===== config.mk =====
export PLATFORM = ihp-sg13g2
export DESIGN_NAME = sd_rr_arbmux
export DESIGN_NICKNAME = d
export VERILOG_FILES = /design/src/rtl/sd_rr_arbmux.sv
export SDC_FILE = /design/constraint.sdc
export NUM_CORES = 1
export LEC_CHECK = 0
export ABC_AREA = 1
export BUFFER_PORTS_ARGS = -buffer_cell sg13g2_buf_2
export CAP_MARGIN = 40
export CORE_ASPECT_RATIO = 0.9
export CORE_UTILIZATION = 44
export CTS_CLUSTER_SIZE = 8
export DETAILED_ROUTE_END_ITERATION = 10
export PLACE_DENSITY = 0.82
export SYNTH_ARGS = -nofsm -noshare
export SYNTH_HDL_FRONTEND = slang
export SYNTH_SLANG_ARGS = --single-unit
export TNS_END_PERCENT = 1

===== constraint.sdc =====
create_clock -name clk -period 1.4 [get_ports clk]
set_clock_uncertainty 0.2 [all_clocks]
set_input_delay 0.14 -clock clk [delete_from_list [all_inputs] [get_ports clk]]
set_output_delay 0.14 -clock clk [all_outputs]
set_load 0.02 [all_outputs]

===== src/rtl/sd_rr_arbmux.sv =====
// Round-robin N:1 srdy/drdy arbiter-multiplexer with a registered output word.
// Define SDLIB_ARB_LOCK_EN to hold the grant on one requester until its end-of-packet.
module sd_rr_arbmux #(
    parameter int width  = 16,
    parameter int inputs = 4
) (
    input  logic                    clk,
    input  logic                    reset,
    input  logic [inputs-1:0]       c_srdy,
    output logic [inputs-1:0]       c_drdy,
    input  logic [inputs*width-1:0] c_data,
    input  logic [inputs-1:0]       c_eop,
    output logic                    p_srdy,
    input  logic                    p_drdy,
    output logic [width-1:0]        p_data,
    output logic                    p_eop,
    output logic [inputs-1:0]       p_grant
);

    localparam int ptr_w = (inputs > 1) ? $clog2(inputs) : 1;
    localparam logic [ptr_w:0]   NUM  = (ptr_w+1)'(inputs);
    localparam logic [ptr_w-1:0] LAST = ptr_w'(inputs - 1);

    logic [ptr_w-1:0]  ptr_q, ptr_d;
    logic              p_srdy_q, p_srdy_d;
    logic [width-1:0]  p_data_q, p_data_d;
    logic              p_eop_q, p_eop_d;
    logic [inputs-1:0] p_grant_q, p_grant_d;

    logic [inputs-1:0] req;
    logic              win_vld;
    logic [ptr_w-1:0]  win_idx;
    logic [ptr_w-1:0]  win_nxt;
    logic [ptr_w:0]    cand;
    logic              ld;

`ifdef SDLIB_ARB_LOCK_EN
    logic             lock_q, lock_d;
    logic [ptr_w-1:0] lockid_q, lockid_d;

    // A locked packet owner hides every other requester, even while it idles.
    always_comb begin
        req = '0;
        if (lock_q) begin
            req[lockid_q] = c_srdy[lockid_q];
        end else begin
            req = c_srdy;
        end
    end
`else
    assign req = c_srdy;
`endif

    always_comb begin
        win_vld = 1'b0;
        win_idx = '0;
        cand    = '0;
        for (int off = 0; off < inputs; off++) begin
            cand = {1'b0, ptr_q} + (ptr_w+1)'(off);
            if (cand >= NUM) begin
                cand = cand - NUM;
            end
            if (!win_vld && req[cand[ptr_w-1:0]]) begin
                win_vld = 1'b1;
                win_idx = cand[ptr_w-1:0];
            end
        end
    end

    assign win_nxt = (win_idx == LAST) ? '0 : win_idx + 1'b1;

    // Load when the output slot is empty or being drained this cycle.
    assign ld = win_vld && (!p_srdy_q || p_drdy) && reset;

    always_comb begin
        c_drdy          = '0;
        c_drdy[win_idx] = ld;
    end

    always_comb begin
        ptr_d     = ptr_q;
        p_srdy_d  = p_srdy_q;
        p_data_d  = p_data_q;
        p_eop_d   = p_eop_q;
        p_grant_d = p_grant_q;
`ifdef SDLIB_ARB_LOCK_EN
        lock_d    = lock_q;
        lockid_d  = lockid_q;
`endif
        if (ld) begin
            p_srdy_d           = 1'b1;
            p_data_d           = c_data[int'(win_idx)*width +: width];
            p_eop_d            = c_eop[win_idx];
            p_grant_d          = '0;
            p_grant_d[win_idx] = 1'b1;
`ifdef SDLIB_ARB_LOCK_EN
            if (c_eop[win_idx]) begin
                lock_d = 1'b0;
                ptr_d  = win_nxt;
            end else begin
                lock_d   = 1'b1;
                lockid_d = win_idx;
            end
`else
            ptr_d = win_nxt;
`endif
        end else if (p_srdy_q && p_drdy) begin
            p_srdy_d = 1'b0;
        end
    end

    always_ff @(posedge clk or negedge reset) begin
        if (!reset) begin
            ptr_q     <= '0;
            p_srdy_q  <= 1'b0;
            p_data_q  <= '0;
            p_eop_q   <= 1'b0;
            p_grant_q <= '0;
        end else begin
            ptr_q     <= ptr_d;
            p_srdy_q  <= p_srdy_d;
            p_data_q  <= p_data_d;
            p_eop_q   <= p_eop_d;
            p_grant_q <= p_grant_d;
        end
    end

`ifdef SDLIB_ARB_LOCK_EN
    always_ff @(posedge clk or negedge reset) begin
        if (!reset) begin
            lock_q   <= 1'b0;
            lockid_q <= '0;
        end else begin
            lock_q   <= lock_d;
            lockid_q <= lockid_d;
        end
    end
`endif

    assign p_srdy  = p_srdy_q;
    assign p_data  = p_data_q;
    assign p_eop   = p_eop_q;
    assign p_grant = p_grant_q;

endmodule


# Word-level counts from Yosys, hierarchy flattened
# Cells that the tools add are included.
# op_classes
add_sub_neg	8
magnitude_cmp	10
n_eq_ne	1
shifts	1
n_mux	27
bitwise_logic	1
reduce_logical	13
# ops
op	count
$shiftx A64 B7 Y16	1
$mux W2	9
$lt A2 B3 Y1 const B	5
$mux W1	12
$bmux W1 S2	5
$ge A3 B3 Y1 const B	3
$sub A2 B1 Y2 const B	4
$logic_and A1 B1 Y1	7
$add A2 B2 Y3 const B	2
$and A4 B4 Y4	1
$logic_not A1 Y1	4
$add A2 B1 Y3 const B	1
$ge A2 B3 Y1 const B	1
$add A2 B1 Y2 const B	1
$demux W1 S2	1
$eq A2 B2 Y1 const B	1
$ge A2 B1 Y1 const B	1
$reduce_bool A2 Y1	1
$logic_or A1 B1 Y1	1
# word_totals
register_bits	24
in_bits	75
word_cells	66

# Depth between registers and ports, before layout
# Gate-level depths: netlist of the first run.
# depth
word_depth	19
ltp_mapped	15

# Worst setup path after synthesis of the first run
# No wires, ideal clock.
# synth_path
path_type	register to register
startpoint	reg ptr_q[0]
endpoint	reg p_grant_q[0] (netlist: p_grant[0])
arrival_ps	1276
required_time_ps	1082
path_slack_ps	-195
stages_incl_launch_ff	13
n_path_buf	2
synth_period_minus_slack_ps	1595
path_cell_list	dfrbpq_1 buf_8 xor2_1 nand2_1 nand2_1 nand2_1 nand2_1 nand2_1 nand2_2 buf_2 nand2_1 nor2_1 a21o_1
# synth_via
elab_chain_len	18
# synth_rtl
element	line_no	rtl
start, declared	24	logic [ptr_w-1:0] ptr_q, ptr_d;
start signal, assigned	120	ptr_q <= ptr_d;
parallel branches: the longest is 18 deep, another holds $add A2 B1 Y3	--	
end signal, assigned	124	p_grant_q <= p_grant_d;
end, declared	28	logic [inputs-1:0] p_grant_q, p_grant_d;
# Parallel ways; which one is timed is not known. The select of a mux whose other input is x is not followed.
# A chain may end at the register's enable or synchronous reset.

# Worst setup path in the final report of the first run
# layout_path
startpoint	reg ptr_q[0]
endpoint	reg p_data_q[6] (netlist: p_data[6])
# layout_via
elab_chain_len	16
# layout_rtl
element	line_no	rtl
parallel branches: the longest is 16 deep, another holds $add A2 B1 Y3	--	
end signal, assigned	122	p_data_q <= p_data_d;
end, declared	26	logic [width-1:0] p_data_q, p_data_d;
# Parallel ways; which one is timed is not known. The select of a mux whose other input is x is not followed.

==> results.yml, run 1 <==
critical_path:
  cp-end-kind: "flip-flop"
  crit_start: "ptr_q[0]"
  rr_endpoint: "p_data[6]"
  worst_path_max_delay_cell: "dfrbpq_2"
  path_class: "flip-flop to flip-flop"
  crit_fanout: 8
  r2r_slack_ns: -0.48
  critPathMaxStageDelay_ns: 0.26
  crit_end: "p_data[6]"
  arrival_ns: 1.77
  timing.rr.start: "ptr_q[0]"
  cp_data_required_time_ns: 1.29
  start_kind: "flip-flop"
  r2r_cells: 14
  path_cells: "buf_8 > xnor2_1 > buf_1 > nand4_1 > nand2_1 > inv_1 > nand2_2 > nor2_2 > buf_1 > buf_2 > buf_8 > a21oi_1 > nor2b_2 > nor2_1"
status:
  failed_checks: "negative setup slack"
  status: "finished with violations"
route:
  routed_wl_mm: 10.9
  ant_nets: 0
  num_vias: 2539
  drc_errors: 0
  drtIter0Drc: 118
  vias_per_cell: 5.60
  drt_first_pass_iters: 4
  drt-wirelength-per-cell_um: 24.0
job:
  maxCapViolations: 0
clocking:
  clk_latency_ns: 0.20
  clockRootBuffer: "buf_4"
  numCtsBuffers: 5
  cts_tree: "built"
  clockBufferDepth: 2
  htreeDepth: 2
  clock_sinks: 24
  path_clk_slew_ns: 0.05
grt:
  grt_overflow: 0
  grt_max_degree: 9
  track_usage_pct: 9.62
  grt_pass1_wl_mm: 15.8
  grt_antenna_before_repair: 0
  grt_pass1_vias: 2421
logic_synthesis:
  synth-seq-area-share_pct: 36.2
  syn_inst: 278
  syn_avg_cell_area_um2: 11.7
  yosysTopAreaCellShare_pct: 36.2
  yosys.area.top_type: "dfrbpq_1"
  synth_cell_types: 21
  synthTopCellsByArea: "dfrbpq_1 (36%), nand2_1 (16%), nand3_1 (13%)"
  syn_area_um2: 3250
  synth_fp_nets: 353
  yosys_warnings: 1
  yosys_register_bits: 24
  synth_ff_type: "dfrbpq_1"
  synth.cells.most_frequent: "nand2_1 (73), nand3_1 (47), nor2_1 (43), dfrbpq_1 (24), inv_1 (18)"
  synth_most_common_cell: "nand2_1"
timing:
  hold_viol: 0
  timing.final.crit_share_pct: 134
  maxSlewViolCount: 0
  fmax_mhz: 532
  drv_fanout: 0
  worst_slack_ns: -0.479
  min_period_ns: 1.88
  slew_headroom_pct: 88.5
  worst_pin_slew_ns: 0.289
  rsz0062_at_grt: "yes"
  setup_violations: 27
  setup-tns-final_ns: -10.07
place:
  dpl.cell_count: 418
  dpl-instance-area_um2: 4580
  io_buffers: 100
  dp_hpwl_mm: 8.07
  place.gp.congestion: 0.562
layout:
  final_area_um2: 5300
  drive_gt1_share_pct: 43.0
  fin_cells: 453
  diodes: 0
  area_growth_pct: 62.9
  finalNetCount: 527
floorplanning:
  rows: 21
  die-area_um2: 14600
  core-area_um2: 7160
  ioPinCount: 101
  fp.dieH_um: 117
  tap_cells: 0
  initial_core_util_pct: 45.4
  die_width_um: 126
worst_hold_path:
  hold_class: "primary input to flip-flop"
-- cell type report --
type                       count  area [um^2]
clock buffer                   8         94.3
fill                         329         1870
inverter                      19          114
multi-input combinational    220         2020
sequential                    24         1180
timing repair buffer         182         1900
-- per-layer routing --
layer	track usage [%]	routed length [um]
Metal2	26.5	5820
Metal3	13.5	4340
Metal4	0.128	706
Metal5	0	0
-- repair_timing --
action                                  CTS  global route
hold buffers                              2             0
pin swaps                                13            17
endpoints found under the hold margin     2             0
resized for setup                        46            25
setup buffers                            16             9
endpoints found under the setup margin   27            28
-- sequential cells by signal, indices dropped and copies added (netlist names) --
name     flops
p_eop        1
p_srdy       1
p_grant      4
ptr_q        2
p_data      16
-- cells by family (layout without fill, tap and decap cells) --
| group | count (synthesis) | after routing | share of synthesized area [%] |
|---|---|---|---|
| AO/OA/AOI/OAI | 21 | 21 | 6.42 |
| XOR/XNOR | 2 | 2 | 0.893 |
| buffers and inverters | 34 | 209 | 7.70 |
| flip-flops | 24 | 24 | 36.2 |
| AND/OR/NAND/NOR | 197 | 197 | 48.8 |
-- cell usage in the layout, fill, tap and decap left out --
master / Yosys / routed
buf_2: 5 / 114
nand2_1: 73 / 49
nand3_1: 47 / 47
buf_1: 8 / 47
nor2_1: 43 / 38
nand2_2: 1 / 25
dfrbpq_1: 24 / 23
buf_8: 1 / 21
inv_1: 18 / 15
a21oi_1: 13 / 10
nor2_2: 4 / 9
nor2b_1: 13 / 8
nor3_2: 0 / 7
nor3_1: 14 / 7
buf_4: 1 / 6
a21o_1: 5 / 5
nor2b_2: 0 / 5
o21ai_1: 3 / 3
a21oi_2: 0 / 3
inv_2: 0 / 3
dlygate4sd3_1: 0 / 2
inv_4: 1 / 1
xnor2_1: 1 / 1
nand4_1: 1 / 1
xor2_1: 1 / 1
nand2b_1: 1 / 1
dfrbpq_2: 0 / 1
-- critical path: cells and delay by family (launching register included) --
kind            cells  cell delay (ns)
buf+inv             6             0.53
simple gates        6             0.53
flops               1             0.26
xor+xnor            1             0.15
compound gates      1             0.10
-- worst min-delay path by stage --
stage | slack (ns) | endpoint | start | depth (start not counted)
4_1_cts | 0.004 | p_data[13] | c_data[29] | 4
3_3_place_gp | 0.1 | p_grant[0] | p_grant[0] | 1
5_1_grt | 0.0007 | p_data[3] | c_data[19] | 5
6_report | 0.01 | p_data[3] | c_data[19] | 5
3_5_place_dp | 0.1 | p_data[11] | p_data[11] | 2
2_1_floorplan | 0.04 | p_data[0] | reset | 0
-- stage by stage --
step | utilization (%) | hold slack [ns] | setup WS (ns)
2_1_floorplan | - | 0.0370 | -0.0548
3_3_place_gp | 63.9 | 0.0967 | -0.195
3_5_place_dp | 63.9 | 0.0995 | -0.244
4_1_cts | 71.5 | 0.00401 | -0.337
5_1_grt | 74.0 | 0.000662 | -0.580
6_report | 74.0 | 0.0119 | -0.479
Power of run 1 is not shown: default switching activity piles up to over one toggle a cycle in this logic, so the estimate is an artifact.
==> inputs of run 2 (changes only) <==
--- a/config.mk
+++ b/config.mk
@@ -6,13 +6,13 @@
 export NUM_CORES = 1
 export LEC_CHECK = 0
 export ABC_AREA = 1
-export BUFFER_PORTS_ARGS = -buffer_cell sg13g2_buf_2
 export CAP_MARGIN = 40
 export CORE_ASPECT_RATIO = 0.9
-export CORE_UTILIZATION = 44
+export CORE_UTILIZATION = 63
 export CTS_CLUSTER_SIZE = 8
 export DETAILED_ROUTE_END_ITERATION = 10
-export PLACE_DENSITY = 0.82
+export DONT_BUFFER_PORTS = 1
+export PLACE_DENSITY = 0.84
 export SYNTH_ARGS = -nofsm -noshare
 export SYNTH_HDL_FRONTEND = slang
 export SYNTH_SLANG_ARGS = --single-unit
==> constraint.sdc (replaced) <==
create_clock -name clk -period 1.8 [get_ports clk]
set_clock_uncertainty 0.2 [all_clocks]
set_input_delay 0.18 -clock clk [delete_from_list [all_inputs] [get_ports clk]]
set_output_delay 0.18 -clock clk [all_outputs]
set_load 0.02 [all_outputs]
==> run 2 against run 1 <==
Effect of this change: first-iteration DRC count increased by 44%; cell count shrank 24%; largest cell class unchanged; sequential share of layout area grew 6.3 points; count of clock-buffer cells in the layout is 3 lower; non-clock buffer count shrank 107; the run still ends with negative setup slack unresolved; wire length fell by 8.3%; via count fell by 14%; worst hold slack worse by 0.0063 ns; setup slack better by 0.40 ns; critical path depth fell by 2; die area decreased by 22%; utilization is 11 points higher.
==> results.yml, run 2 (synthesis results as in run 1) <==
status:
  status: "finished with violations"
  failed_checks: "negative setup slack"
floorplanning:
  die_width_um: 111
  tap_cells: 0
  rows: 17
  die-area_um2: 11400
  initial_core_util_pct: 67.1
  core-area_um2: 4840
  fp.dieH_um: 103
  ioPinCount: 101
grt:
  grt_pass1_wl_mm: 12.7
  grt_overflow: 0
  grt_antenna_before_repair: 0
  grt_max_degree: 25
  grt_pass1_vias: 1877
  track_usage_pct: 10.1
timing:
  drv_fanout: 0
  worst_slack_ns: -0.0804
  hold_viol: 0
  min_period_ns: 1.88
  worst_pin_slew_ns: 0.250
  fmax_mhz: 532
  maxSlewViolCount: 0
  slew_headroom_pct: 90.0
  timing.final.crit_share_pct: 104
  setup_violations: 11
  whs_ns: 0.00568
  rsz0062_at_grt: "yes"
  setup-tns-final_ns: -0.346
clocking:
  clk_latency_ns: 0.19
  clock_sinks: 24
  numCtsBuffers: 5
  clockBufferDepth: 2
  cts_tree: "built"
  clockRootBuffer: "buf_4"
  path_clk_slew_ns: 0.05
  htreeDepth: 2
critical_path:
  start_kind: "flip-flop"
  path_common_cell: "nand2_2"
  crit_fanout: 7
  cp-end-kind: "output pin"
  cp_data_required_time_ns: 1.42
  worst_path_max_delay_cell: "dfrbpq_2"
  arrival_ns: 1.50
  path_cells: "buf_8 > xor2_1 > nand2_1 > nand2_2 > nand2_2 > nand2_2 > nand2_2 > nand2_2 > buf_1 > nand2_2 > nor2_2 > buf_8"
  critPathMaxStageDelay_ns: 0.26
  path_class: "flip-flop to output pin"
route:
  num_vias: 2173
  drt-wirelength-per-cell_um: 29.0
  drc_errors: 0
  vias_per_cell: 6.34
  ant_nets: 0
  drt_first_pass_iters: 4
  drtIter0Drc: 170
  routed_wl_mm: 9.96
layout:
  drive_gt1_share_pct: 20.7
  diodes: 0
  final_util_pct: 85.2
  fill_cells: 174
  largest_reg_flops: 16
  final_area_um2: 4130
  final_cell_mix: "nand2_1 (53), nand3_1 (47), nor2_1 (40), buf_1 (38), dfrbpq_1 (23)"
  mostFrequentLayoutCell: "nand2_1"
  finalNetCount: 420
  area_growth_pct: 26.9
place:
  dpl-instance-area_um2: 3470
  place.gp.congestion: 0.616
  io_buffers: 0
  dp_hpwl_mm: 6.53
job:
  maxCapViolations: 0
worst_hold_path:
  hold_class: "primary input to flip-flop"
==> run 2: cell count changes in the layout (fill, tap and decap cells not counted), moves of 3 or more <==
| cell | delta |
|---|---|
| dlygate4sd3_1 | +9 |
| nor3_1 | +5 |
| nand2_1 | +4 |
| buf_8 | -15 |
| buf_1 | -9 |
| nand2_2 | -4 |
| nor3_2 | -5 |
| buf_2 | -99 |
| inv_2 | -3 |
| buf_4 | +4 |
==> run 2: critical path: cells and delay by family (launching register included) <==
kind	cells	cell delay, ns
XOR/XNOR	1	0.14
AND/OR/NAND/NOR	8	0.59
buffers and inverters	3	0.30
flip-flops	1	0.26
==> run 2: path summary, 6_finish.rpt <==
| check | start | cells past startpoint | slack [ns] | endpoint |
|---|---|---|---|---|
| min | c_data[28] | 4 | 0.006 | p_data[12] |
| max | ptr_q[0] | 12 | -0.08 | c_drdy[0] |
| min reg2reg | p_data[6] | 2 | 0.18 | p_data[6] |
| max in group asynchronous | reset | 3 | 0.61 | p_data[5] |
| min in group asynchronous | reset | 2 | 0.47 | p_eop |
| max reg2reg | ptr_q[0] | 14 | -0.05 | p_data[13] |
==> run 2: stage by stage <==
stage,setup WS (ns),cells
after floorplan,0.205,278
after global placement,0.0489,303
after detailed placement,-0.0196,303
after CTS,0.00865,323
after global routing,-0.188,343
final,-0.0804,343
==> run 2: routing by layer <==
| layer | part of all wire, % | wire (um) | track usage (%) |
|---|---|---|---|
| Metal5 | 0.16 | 16 | 0.192 |
| Metal4 | 5.9 | 587 | 0.0421 |
| Metal3 | 45 | 4460 | 16.3 |
| Metal2 | 49 | 4900 | 25.0 |
==> run 2: final cells by class <==
| class | count | area, um^2 | area share (%) |
|---|---|---|---|
| Sequential cell | 24 | 1180 | 28.5 |
| Multi-Input combinational cell | 220 | 1950 | 47.3 |
| Clock buffer | 5 | 72.6 | 1.76 |
| Timing Repair Buffer | 75 | 806 | 19.5 |
| Inverter | 19 | 120 | 2.90 |
==> run 2: what timing repair did <==
| action | 4_1_cts | 5_1_grt |
|---|---|---|
| gates resized for setup | 4 | 53 |
| hold endpoints to repair | 33 | 0 |
| endpoints found under the setup margin | 10 | 21 |
| setup buffers | 4 | 17 |
| hold buffers | 11 | 0 |
| pin swaps | 1 | 14 |
| cloned | 0 | 0 |
Power of run 2 is left out for the same reason.
